**config.mk**
```make
export PLATFORM = ihp-sg13g2
export DESIGN_NAME = byte_data_memory
export DESIGN_NICKNAME = d
export VERILOG_FILES = /design/src/rtl/data_memory_pkg.sv /design/src/rtl/mem_lane_align.sv /design/src/rtl/byte_data_memory.sv
export SDC_FILE = /design/constraint.sdc
export NUM_CORES = 1
export LEC_CHECK = 0
export BUFFER_PORTS_ARGS = -buffer_cell sg13g2_buf_2
export CAP_MARGIN = 15
export CORE_MARGIN = 17
export CORE_UTILIZATION = 55
export CTS_CLUSTER_DIAMETER = 50
export DETAILED_ROUTE_END_ITERATION = 6
export GPL_TIMING_DRIVEN = 0
export HOLD_SLACK_MARGIN = 0.08
export PLACE_DENSITY = 0.75
export SLEW_MARGIN = 25
export SYNTH_ARGS = -nofsm -noshare
export SYNTH_HDL_FRONTEND = slang
export SYNTH_SLANG_ARGS = --single-unit
```
**constraint.sdc**
```tcl
create_clock -name clock -period 3.2 [get_ports clock]
set_input_delay 0.32 -clock clock [delete_from_list [all_inputs] [get_ports clock]]
set_output_delay 0.32 -clock clock [all_outputs]
set_load 0.05 [all_outputs]
```
**src/rtl/data_memory_pkg.sv**
```systemverilog
// data_memory_pkg: funct3 encodings and FSM state shared by the byte data memory.
package data_memory_pkg;
    localparam logic [2:0] F3_LB  = 3'b000;
    localparam logic [2:0] F3_LH  = 3'b001;
    localparam logic [2:0] F3_LW  = 3'b010;
    localparam logic [2:0] F3_LBU = 3'b100;
    localparam logic [2:0] F3_LHU = 3'b101;
    localparam logic [2:0] F3_SB  = 3'b000;
    localparam logic [2:0] F3_SH  = 3'b001;
    localparam logic [2:0] F3_SW  = 3'b010;
    typedef enum logic {INIT, READY} state_t;
endpackage

```
**src/rtl/mem_lane_align.sv**
```systemverilog
// mem_lane_align: store lane steering, load extraction/extension and access fault decode.
module mem_lane_align
    import data_memory_pkg::*;
(
    input  logic        is_store,
    input  logic [2:0]  funct3,
    input  logic [1:0]  offset,
    input  logic [31:0] write_data,
    output logic [3:0]  byte_en,
    output logic [31:0] store_word,
    output logic        fault,
    input  logic [2:0]  ld_funct3,
    input  logic [1:0]  ld_offset,
    input  logic [31:0] read_word,
    output logic [31:0] load_data
);
    logic bad_f3, misaligned, sx;
    logic [7:0] ld_byte;
    logic [15:0] ld_half;
    always_comb begin
        bad_f3 = is_store ? !(funct3 inside {F3_SB, F3_SH, F3_SW})
                          : !(funct3 inside {F3_LB, F3_LH, F3_LW, F3_LBU, F3_LHU});
        misaligned = (funct3[1:0] == 2'b01 && offset[0]) || (funct3[1:0] == 2'b10 && offset != 2'b00);
        fault = bad_f3 || misaligned;
        byte_en = funct3[1] ? 4'b1111 : funct3[0] ? (offset[1] ? 4'b1100 : 4'b0011) : 4'b0001 << offset;
        store_word = funct3[1] ? write_data : funct3[0] ? {2{write_data[15:0]}} : {4{write_data[7:0]}};
        ld_byte = read_word[{ld_offset, 3'b000} +: 8];
        ld_half = ld_offset[1] ? read_word[31:16] : read_word[15:0];
        sx = !ld_funct3[2];
        load_data = ld_funct3[1] ? read_word
                  : ld_funct3[0] ? {{16{sx & ld_half[15]}}, ld_half}
                  : {{24{sx & ld_byte[7]}}, ld_byte};
    end
endmodule

```
**src/rtl/byte_data_memory.sv**
```systemverilog
// byte_data_memory: byte-addressable RV32I data memory with init sweep and one-cycle loads.
module byte_data_memory
    import data_memory_pkg::*;
#(
    parameter int DEPTH_WORDS  = 32,
    parameter int INIT_PATTERN = 1
) (
    input  logic        clock,
    input  logic        reset,
    input  logic        req_valid,
    output logic        req_ready,
    input  logic        mem_write,
    input  logic        mem_read,
    input  logic [2:0]  funct3,
    input  logic [31:0] address,
    input  logic [31:0] write_data,
    output logic [31:0] result,
    output logic        result_valid,
    output logic        access_fault,
    output logic        init_done
);
    localparam int AW = $clog2(DEPTH_WORDS);
    state_t state;
    logic [31:0] mem [DEPTH_WORDS];
    logic [AW-1:0] cnt, idx, widx, p_idx;
    logic [2:0] p_f3;
    logic [1:0] p_off;
    logic p_load, p_fault, accept, fault, do_store, do_load;
    logic [3:0] be, we;
    logic [31:0] st_word, wword, ld_data;
    logic unused_addr;
    assign idx = address[AW+1:2];
    assign unused_addr = ^address[31:AW+2];
    assign req_ready = state == READY;
    assign init_done = state == READY;
    assign accept = req_valid && state == READY && (mem_write || mem_read);
    assign do_store = accept && mem_write && !fault;
    assign do_load = accept && !mem_write && mem_read && !fault;
    // The init sweep owns the write port until READY; requests cannot reach it then.
    assign widx = state == INIT ? cnt : idx;
    assign we = state == INIT ? 4'b1111 : do_store ? be : 4'b0000;
    assign wword = state == INIT ? (INIT_PATTERN != 0 ? 32'(cnt) : 32'h0) : st_word;

    mem_lane_align u_align (
        .is_store   (mem_write),
        .funct3     (funct3),
        .offset     (address[1:0]),
        .write_data (write_data),
        .byte_en    (be),
        .store_word (st_word),
        .fault      (fault),
        .ld_funct3  (p_f3),
        .ld_offset  (p_off),
        .read_word  (mem[p_idx]),
        .load_data  (ld_data)
    );

    always_ff @(posedge clock) begin
        for (int b = 0; b < 4; b++)
            if (we[b]) mem[widx][8*b +: 8] <= wword[8*b +: 8];
    end

    // Loads read the array one edge after acceptance, so a store on the accept edge is visible.
    always_ff @(posedge clock or negedge reset) begin
        if (!reset) begin
            state <= INIT;
            cnt <= '0;
            p_load <= 1'b0;
            p_fault <= 1'b0;
            p_idx <= '0;
            p_f3 <= '0;
            p_off <= '0;
            result <= '0;
            result_valid <= 1'b0;
            access_fault <= 1'b0;
        end else begin
            if (state == INIT) begin
                cnt <= cnt + AW'(1);
                if (cnt == AW'(DEPTH_WORDS - 1)) state <= READY;
            end
            p_load <= do_load;
            p_fault <= accept && fault;
            if (do_load) begin
                p_idx <= idx;
                p_f3 <= funct3;
                p_off <= address[1:0];
            end
            result_valid <= p_load;
            access_fault <= p_fault;
            if (p_load) result <= ld_data;
        end
    end
endmodule

```
==> results of run 1 <==
[through the flow]
step / area [sq um] / power [mW]
after floorplan: 104000 / 21.7
after global placement: 105000 / 23.1
after detailed placement: 107000 / 23.6
after CTS: 118000 / 38.4
after global routing: 118000 / 39.3
final: 118000 / 38.6
[cell type report]
| cell class | instances | area [sq um] | area share |
|---|---|---|---|
| inverters | 15 | 94.3 | 0.000800 |
| flip-flops and latches | 1076 | 52700 | 0.447 |
| plain buffers | 439 | 7080 | 0.0600 |
| repair buffers | 340 | 3040 | 0.0258 |
| multi-input cells | 2166 | 36900 | 0.313 |
| clock inverters | 63 | 439 | 0.00372 |
| diodes | 1 | 5.44 | 0.0000462 |
| clock buffers | 232 | 10200 | 0.0863 |
| tie cells | 1024 | 7430 | 0.0630 |
[worst register-to-register path: stages (launching register included)]
cell and delay (ns):
sg13g2_dfrbpq_1 0.22, sg13g2_buf_16 0.11, sg13g2_buf_16 0.08, sg13g2_buf_4 0.17, sg13g2_buf_16 0.12, sg13g2_buf_8 0.07
sg13g2_buf_2 0.33, sg13g2_buf_8 0.19, sg13g2_buf_2 0.28, sg13g2_buf_8 0.17, sg13g2_buf_2 0.32, sg13g2_mux4_1 0.34
sg13g2_a22oi_1 0.08, sg13g2_and3_2 0.26, sg13g2_a22oi_1 0.14, sg13g2_nand4_1 0.09, sg13g2_o21ai_1 0.05
[layer usage]
metal   vias up  track usage  share of wire
Metal1    16700            -              -
Metal2    17200        0.351           0.44
Metal3     1548        0.284           0.48
Metal4       86       0.0197          0.071
Metal5        -      0.00233         0.0057
[what timing repair did]
action / in CTS / in global routing
setup buffers: 15 / 4
resized for setup: 71 / 21
hold endpoints to repair: 4 / 0
pin swaps: 11 / 4
hold buffers: 5 / 0
setup endpoints to repair: 30 / 15
[report_power, final]
group	switching, mW	total, mW	internal (mW)
Clock	4.74	15.0	10.3
Sequential	0.108	18.6	18.5
Combinational	2.79	5.02	2.23
[sequential cells by signal, summed over array words and instances (netlist names), 2 cells and up]
name,count
cnt,5
mem,1024
p_f3,3
p_idx,5
p_off,2
result,32
[cells in the mapped netlist (8+ instances only)]
library cell / number
sg13g2_nor3_1: 12
sg13g2_a21o_1: 13
sg13g2_buf_16: 20
sg13g2_nand4_1: 11
sg13g2_buf_1: 149
sg13g2_mux2_1: 1117
sg13g2_o21ai_1: 145
sg13g2_buf_8: 159
sg13g2_or2_1: 8
sg13g2_a221oi_1: 33
sg13g2_nor2_1: 70
sg13g2_inv_1: 12
sg13g2_nor2_2: 123
sg13g2_nand3_1: 24
sg13g2_nand2_1: 109
sg13g2_dfrbpq_1: 1076
sg13g2_mux4_1: 230
sg13g2_nor2b_1: 12
sg13g2_a22oi_1: 53
sg13g2_and2_1: 14
sg13g2_nand2b_1: 109
sg13g2_a21oi_1: 41
sg13g2_buf_2: 52
sg13g2_buf_4: 59
[final timing paths]
check                                           from                      to  cells after the start
worst max-delay path            p_idx[2]$_DFFE_PN0P_   result[2]$_DFFE_PN0P_                     16
worst min-delay path                      address[5]    p_idx[3]$_DFFE_PN0P_                      2
worst max register to register  p_idx[2]$_DFFE_PN0P_   result[2]$_DFFE_PN0P_                     16
worst min register to register     p_fault$_DFF_PN0_  access_fault$_DFF_PN0_                      0
max in group asynchronous                      reset  result[30]$_DFFE_PN0P_                      5
min in group asynchronous                      reset    p_idx[2]$_DFFE_PN0P_                      2
[cells by family after synthesis]
logic type	synth area share
xor gates and xnor gates	0.000750
muxes	0.300
other	0.0000750
DFF	0.545
buffers and inverters	0.0740
and+or+nand+nor	0.0496
AOI/OAI and AO/OA	0.0309
==> flow_metrics.tcl, run 1 <==
set metrics [dict create \
    status "finished with violations" \
    violations "fanout limit" \
    routed_wire_length_per_instance_microns 49.3 \
    drt_iter0_markers 2963 \
    path_cells "buf_16 -> buf_16 -> buf_4 -> buf_16 -> buf_8 -> buf_2 -> buf_8 -> buf_2 -> buf_8 -> buf_2 -> mux4_1 -> a22oi_1 -> and3_2 -> a22oi_1 -> nand4_1 -> o21ai_1" \
    fanout_violations 1 \
    end_kind "flip-flop" \
    ys_top_cells_by_area "sg13g2_dfrbpq_1 54%, sg13g2_mux2_1 21%, sg13g2_mux4_1 9.1%" \
    synthesis.yosys.warnings 1 \
    min_period_ns 3.17 \
    level_count_of_the_clock_h_tree 5 \
    maximum_number_of_pins_on_one_net_before_global_route_repair 17 \
    max_cap_violations 0 \
    post-route-worst-setup-slack_ns 0.0341 \
    ir_drop_v 0.00966 \
    drc_violations_left 0 \
    io_buffers 76 \
    wl_metal4_mm 18.6 \
    ys_seq_elements 1076 \
    syn-mean-instance-area_sq_um 26.2 \
    area_of_the_die_sq_um 206000 \
    worst_pin_slew_ns 0.718 \
    tap_cells 0 \
    timing.hold.worst.class "primary input to flip-flop" \
    metal2Wirelength_mm 117 \
    finalMaxSlewViolations 0 \
    initial_core_utilization 0.556 \
    top_level_i_o_count 108 \
    most_frequent_standard_cell_in_the_layout_excluding_fill_and_tap_cells "sg13g2_mux2_1" \
    synthDistinctLibCells 42 \
    fin_util 0.677 \
    tritoncts.num_buffers 209 \
    final_min_period_over_clock_period 0.989 \
    path_buf_inv 10 \
    leakage_nw 4510 \
    grt.overflow.total 0 \
    metal3WireLength_mm 127 \
    relative_slew_margins 0.714 \
    totalWireLength_mm 264 \
    cpPeakStageDelay_ns 0.33 \
    clock-skew-final_ns 0.0134 \
    crit_family "buffers and inverters" \
    std_cell_rows 110 \
    crit_path_start_kind "flip-flop" \
    tns_ns 0 \
    fp.coreArea_sq_um 174000 \
    worstPathRequired_ns 3.49 \
    grt_pass1_wl_mm 353 \
    final_cell_count_without_fillers 5356 \
    critPathKind "flip-flop to flip-flop" \
    die_x_microns 454 \
    routed-via-count 35500 \
    layout-drive-gt1-share 0.161 \
    worstPathArrival_ns 3.46 \
    pre_cts_slack_ns -1.88 \
    powerDensity_nw_per_um2 328 \
    first_global_vias 35700 \
    setup-violations-final 0 \
    die_y_microns 454 \
    ctsLongestPathBuffers 4 \
    crit_path_max_fo 8 \
    antenna_violations_before_repair 3 \
    setup.reg_to_reg.worst_slack_ns 0.03 \
    worst_setup_hold_path_clk_slew_ns 0.02 \
    grt_setup_unrepaired "no" \
    final-hold-violation-count 0 \
    drt-vias-per-instance 6.63 \
    critical_path.slowest_cell "sg13g2_buf_2" \
    clock_sink_count 1076 \
    finish.net_count 5343 \
    cts_tree "done" \
    fmax_mhz 316 \
    firstDrtPassIters 5 \
    highest_count_cells_in_the_layout_ignoring_fill_and_taps "1117 x sg13g2_mux2_1, 1076 x sg13g2_dfrbpq_1, 1024 x sg13g2_tiehi" \
    worst_hold_slack_ns 0.158 \
    syn_to_final_growth_pct 21.8 \
    largest_area_contributor_in_the_netlist "sg13g2_dfrbpq_1" \
    syn-instance-count 3697 \
    clk_latency_ns 0.43 \
    antenna_left 0 \
    dp_cells 5036 \
    synth-seq-area-share 0.545 \
    grt.total_usage 0.163 \
    syn_area_sq_um 96800 \
    root_buffer "sg13g2_buf_16" \
    fill_cells 7313 \
    globalplace.congestion 0.523 \
    synth.top_cell.area_share 0.545 \
    synth_flop_cell "sg13g2_dfrbpq_1" \
    detailedPlacementHpwl_mm 197 \
]
Note: power is estimated with default switching activity, not from simulation.
==> run 2: changes to the inputs <==
GPL_TIMING_DRIVEN = not set   (was 0)
==> run 2 against run 1 <==
  * The flow still finishes with violations (fanout limit)
  * Register-to-register slack better by 0.31 ns
  * Total power is 4.2% lower
  * First-iteration DRC count is 38% lower
  * Non-clock buffer count is 280 lower
  * Fmax is 11% higher
  * Clock skew is 0.0014 ns higher
  * Wire length is 28% lower
  * Highest routed layer unchanged
==> flow_metrics.tcl, run 2 (synthesis gave the netlist of run 1 again) <==
set metrics [dict create \
    combined_area_of_the_multi_input_logic_cells_sq_um 36900 \
    final-hold-violation-count 0 \
    fill_cells 7648 \
    fmax_mhz 350 \
    worst_pin_slew_ns 0.735 \
    layout_top_registers "mem: 1024 flops, result: 32 flops" \
    dp_cells 4770 \
    ir_drop_v 0.00670 \
    crit_top_cell "sg13g2_buf_1" \
    end_kind "flip-flop" \
    drt_iter0_markers 1846 \
    firstDrtPassIters 5 \
    first_global_vias 33700 \
    final_cell_area_sq_um 112000 \
    layout-drive-gt1-share 0.106 \
    maximum_number_of_pins_on_one_net_before_global_route_repair 17 \
    tritoncts.num_buffers 206 \
    root_buffer "sg13g2_buf_16" \
    violations "fanout limit" \
    die_y_microns 454 \
    clk_latency_ns 0.42 \
    routed_wire_length_per_instance_microns 37.8 \
    highest_count_cells_in_the_layout_ignoring_fill_and_taps "1117 x sg13g2_mux2_1, 1076 x sg13g2_dfrbpq_1, 1024 x sg13g2_tiehi" \
    register_area_sq_um 52700 \
    syn_to_final_growth_pct 15.3 \
    finalMaxSlewViolations 0 \
    tns_ns 0 \
    cpPeakStageDelay_ns 0.42 \
    flip_flop_count_of_the_largest_register_after_layout 1024 \
    clock-skew-final_ns 0.0148 \
    critical_path.slowest_cell "sg13g2_dfrbpq_1" \
    antenna_left 0 \
    worstPathArrival_ns 3.15 \
    path_cells "buf_8 -> buf_4 -> buf_2 -> buf_1 -> mux4_1 -> mux2_1 -> a22oi_1 -> nand3_1 -> buf_1 -> a21oi_1 -> and2_1 -> o21ai_1" \
    antenna_violations_before_repair 0 \
    top_level_i_o_count 108 \
    timing.hold.worst.class "flip-flop to flip-flop" \
    globalplace.congestion 0.495 \
    tap_cells 0 \
    ctsLongestPathBuffers 4 \
    level_count_of_the_clock_h_tree 5 \
    place_area_sq_um 101000 \
    detailedPlacementHpwl_mm 142 \
    critPathKind "flip-flop to flip-flop" \
    fin_total_pwr_mw 37.0 \
    drt-vias-per-instance 6.24 \
    final_cell_count_without_fillers 5070 \
    max_cap_violations 0 \
    worstPathRequired_ns 3.49 \
    std_cell_rows 110 \
    powerDensity_nw_per_um2 332 \
    die_x_microns 454 \
    post-route-worst-setup-slack_ns 0.339 \
    cts_tree "done" \
    crit_path_max_fo 8 \
    final_min_period_over_clock_period 0.894 \
    drc_violations_left 0 \
    regMostFlops "mem" \
    fanout_violations 1 \
    relative_slew_margins 0.707 \
    clock_sink_count 1076 \
    min_period_ns 2.86 \
    status "finished with violations" \
    setup-violations-final 0 \
    leakage_nw 4740 \
    fp.coreArea_sq_um 174000 \
    grt_setup_unrepaired "no" \
    worst_setup_hold_path_clk_slew_ns 0.02 \
    routed-via-count 31600 \
    finish.net_count 5060 \
    io_buffers 82 \
    grt_pass1_wl_mm 277 \
    grt.overflow.total 0 \
    pre_cts_slack_ns 0.370 \
    area_of_the_die_sq_um 206000 \
    initial_core_utilization 0.556 \
    crit_path_start_kind "flip-flop" \
    grt.total_usage 0.119 \
    totalWireLength_mm 191 \
    number_of_antenna_repair_diodes 0 \
    most_frequent_standard_cell_in_the_layout_excluding_fill_and_tap_cells "sg13g2_mux2_1" \
]
==> run 2: cell types whose count changed in the layout (fill, tap and decap cells not counted), moves of 2 or more <==
cell and delta:
sg13g2_buf_8 -164, sg13g2_buf_4 -82, sg13g2_buf_2 -50, sg13g2_buf_1 +31
sg13g2_buf_16 -23, sg13g2_dlygate4sd3_1 +5, sg13g2_inv_4 -2
==> run 2: where the power goes <==
part | internal (mW) | switching (mW) | total (mW)
sequential | 18.5 | 0.137 | 18.6
clock | 10.1 | 4.62 | 14.7
combinational | 1.74 | 1.92 | 3.65
==> run 2: through the flow <==
step                       util  hold slack (ns)
final                     0.641            0.191
after global routing      0.641           0.0884
after CTS                 0.641           0.0845
after detailed placement  0.580            0.184
after global placement    0.580            0.188
after floorplan               -            0.184
==> run 2: area by class of cell <==
cell class | count | share of cell area
clock inverter | 61 | 0.00374
multi-input combinational | 2166 | 0.331
inverter | 15 | 0.000845
clock buffer | 229 | 0.0899
sequential | 1076 | 0.472
tie | 1024 | 0.0666
timing repair buffer | 499 | 0.0359
==> run 2: timing repair <==
item / CTS / global route
setup buffers: 0 / 0
gates resized for setup: 0 / 0
hold endpoints to repair: 11 / 0
hold buffers: 10 / 0
==> run 2: final timing paths <==
path                            depth (start not counted)                     end  slack [ns]                  from
worst max register to register                         12  result[13]$_DFFE_PN0P_        0.34  p_idx[2]$_DFFE_PN0P_
worst max-delay path                                   12  result[13]$_DFFE_PN0P_        0.34  p_idx[2]$_DFFE_PN0P_
min in group asynchronous                               2   result[8]$_DFFE_PN0P_        0.50                 reset
worst min register to register                          0  access_fault$_DFF_PN0_        0.19     p_fault$_DFF_PN0_
max in group asynchronous                               5      cnt[2]$_DFFE_PN0N_        1.88                 reset
worst min-delay path                                    0  access_fault$_DFF_PN0_        0.19     p_fault$_DFF_PN0_
==> run 2: worst max-delay path, delay by kind of cell, from the launching register on <==
kind            cells  cell delay (ns)
flops               1             0.42
buf+inv             5             1.02
mux                 2             0.46
compound gates      3             0.36
simple gates        2             0.47
==> run 2: layer usage <==
layer | track usage | vias up | wire length, microns
Metal1 | - | 16100 | -
Metal2 | 0.271 | 14900 | 95300
Metal3 | 0.203 | 659 | 89500
Metal4 | 0.00484 | 27 | 5880
Metal5 | 0.00127 | - | 744
==> run 3: changes to the inputs <==
CELL_PAD_IN_SITES_DETAIL_PLACEMENT = 0   (was not set)
CELL_PAD_IN_SITES_GLOBAL_PLACEMENT = 2   (was not set)
CORE_UTILIZATION = 52   (was 55)
PLACE_DENSITY = 0.89   (was 0.75)
==> run 3 against run 2 <==
  * The flow still finishes with violations (fanout limit)
  * Final area rose by 0.66%
  * Register-to-register slack improved by 0.14 ns
  * Die area rose by 5.3%
  * Sequential share of layout area fell by 0.31 points
  * Clock-buffer cell count rose by 18
  * Wire length rose by 3.5%
==> flow_metrics.tcl, run 3 (synthesis gave the netlist of run 1 again) <==
set metrics [dict create \
    status "finished with violations" \
    violations "fanout limit" \
    worst_pin_slew_ns 0.779 \
    initial_core_utilization 0.526 \
    tap_cells 0 \
    final-hold-violation-count 0 \
    layout-drive-gt1-share 0.113 \
    fp.coreArea_sq_um 184000 \
    die_y_microns 465 \
    maximum_number_of_pins_on_one_net_before_global_route_repair 17 \
    drc_violations_left 0 \
    std_cell_rows 113 \
    max_cap_violations 0 \
    path_cells "buf_2 -> buf_1 -> buf_1 -> mux4_1 -> nor2b_1 -> a221oi_1 -> mux4_1 -> nor2_1 -> a221oi_1 -> buf_1 -> nand3_1 -> nand4_1" \
    drt-vias-per-instance 6.15 \
    setup-violations-final 0 \
    fanout_violations 1 \
    clock_power_share 0.409 \
    clk_latency_ns 0.43 \
    drt_iter0_markers 1590 \
    totalWireLength_mm 198 \
    p_sw_mw 6.78 \
    antenna_left 0 \
    level_count_of_the_clock_h_tree 5 \
    fill_cells 8563 \
    top_level_i_o_count 108 \
    grt-busiest-layer "Metal2" \
    die_x_microns 465 \
    grt.overflow.total 0 \
    groute.layer.metal3.usage 0.209 \
    grt_setup_unrepaired "no" \
    highest_count_cells_in_the_layout_ignoring_fill_and_taps "1117 x sg13g2_mux2_1, 1076 x sg13g2_dfrbpq_1, 1024 x sg13g2_tiehi" \
    power_frac_comb 0.097 \
    crit_path_max_fo 8 \
    cts_tree "done" \
    path_buf_inv 4 \
    detailedPlacementHpwl_mm 146 \
    critical_path.slowest_cell "sg13g2_dfrbpq_1" \
    ctsLongestPathBuffers 4 \
    p_int_mw 30.9 \
    area_of_the_die_sq_um 217000 \
    relative_slew_margins 0.689 \
    crit_path_start_kind "flip-flop" \
    dp_cells 4788 \
    worstPathRequired_ns 3.49 \
    flip_flop_count_of_the_largest_register_after_layout 1024 \
    antenna_violations_before_repair 1 \
    timing.hold.worst.class "primary input to flip-flop" \
    worst_setup_hold_path_clk_slew_ns 0.02 \
    crit_top_cell "sg13g2_buf_1" \
    final_min_period_over_clock_period 0.849 \
    ir_drop_v 0.00766 \
    globalplace.congestion 0.469 \
    most_frequent_standard_cell_in_the_layout_excluding_fill_and_tap_cells "sg13g2_mux2_1" \
    grt.total_usage 0.117 \
    number_of_antenna_repair_diodes 0 \
    critPathKind "flip-flop to flip-flop" \
    netSwitchingFraction 0.180 \
    clock-skew-final_ns 0.0119 \
    finish.net_count 5083 \
    layout_top_registers "mem: 1024 flops, result: 32 flops" \
    syn_to_final_growth_pct 16.1 \
    final_cell_count_without_fillers 5108 \
    regMostFlops "mem" \
    fmax_mhz 368 \
    tns_ns 0 \
    groute.layer.metal2.usage 0.258 \
    fin_total_pwr_mw 37.7 \
    finalMaxSlewViolations 0 \
    io_buffers 82 \
    firstDrtPassIters 5 \
    min_period_ns 2.72 \
    sequentialPowerShare 0.495 \
    tritoncts.num_buffers 212 \
    routed_wire_length_per_instance_microns 38.8 \
    cts_resized 0 \
    end_kind "flip-flop" \
    clock_sink_count 1076 \
    first_global_vias 34000 \
    powerDensity_nw_per_um2 335 \
    globalRoutemetal4Util 0.00404 \
    root_buffer "sg13g2_buf_16" \
    routed-via-count 31400 \
    crit_family "buffers and inverters" \
    grt_pass1_wl_mm 284 \
    leakage_nw 5300 \
    worstPathArrival_ns 3.00 \
    cpPeakStageDelay_ns 0.36 \
    worst_hold_slack_ns 0.171 \
]
run 3: changes by cell type in the layout (fill, tap and decap cells not counted), sizes merged:
cell,change
buf,+36
dlygate4sd3,-1
inv,+3
run 3: area by class of cell:
cell class,instances,area [sq um],share of cell area
clock buffers,247,10600,0.0943
clock inverters,64,437,0.00389
inverters,15,94.3,0.000840
multi-input cells,2166,36900,0.329
flip-flops and latches,1076,52700,0.469
tie cells,1024,7430,0.0661
repair buffers,516,4160,0.0370
run 3: timing repair:
item,CTS,global route
hold endpoints to repair,8,1
hold buffers,8,1
setup buffers,0,0
run 3: path summary, 6_finish.rpt:
| check | cells past startpoint | endpoint | start | slack [ns] |
|---|---|---|---|---|
| max | 12 | result[12]$_DFFE_PN0P_ | p_idx[0]$_DFFE_PN0P_ | 0.48 |
| min | 2 | p_idx[2]$_DFFE_PN0P_ | address[4] | 0.17 |
| max reg2reg | 12 | result[12]$_DFFE_PN0P_ | p_idx[0]$_DFFE_PN0P_ | 0.48 |
| min reg2reg | 0 | access_fault$_DFF_PN0_ | p_fault$_DFF_PN0_ | 0.20 |
| max in group asynchronous | 4 | p_f3[0]$_DFFE_PN0P_ | reset | 2.04 |
| min in group asynchronous | 2 | result[3]$_DFFE_PN0P_ | reset | 0.49 |
run 3: metal layers:
| layer | wire length [microns] | up-vias |
|---|---|---|
| Metal1 | - | 16100 |
| Metal2 | 95300 | 14700 |
| Metal3 | 96700 | 548 |
| Metal4 | 5580 | 11 |
| Metal5 | 534 | - |
run 3: stage by stage:
stage	util	worst slack, ns	cell area, sq um
CTS	0.610	0.501	112000
global placement	0.550	0.502	101000
floorplan	-	1.56	104000
global route	0.610	0.315	112000
finish	0.610	0.484	112000
detailed placement	0.550	0.498	101000
run 3: power by group through the flow:
stage | Combinational (mW) | Clock [mW] | Sequential [mW]
2_1_floorplan | 2.86 | 0 | 18.8
3_3_place_gp | 3.59 | 0 | 18.8
3_5_place_dp | 3.60 | 0 | 18.8
4_1_cts | 3.62 | 15.4 | 18.6
5_1_grt | 3.87 | 16.0 | 18.7
6_report | 3.65 | 15.4 | 18.6
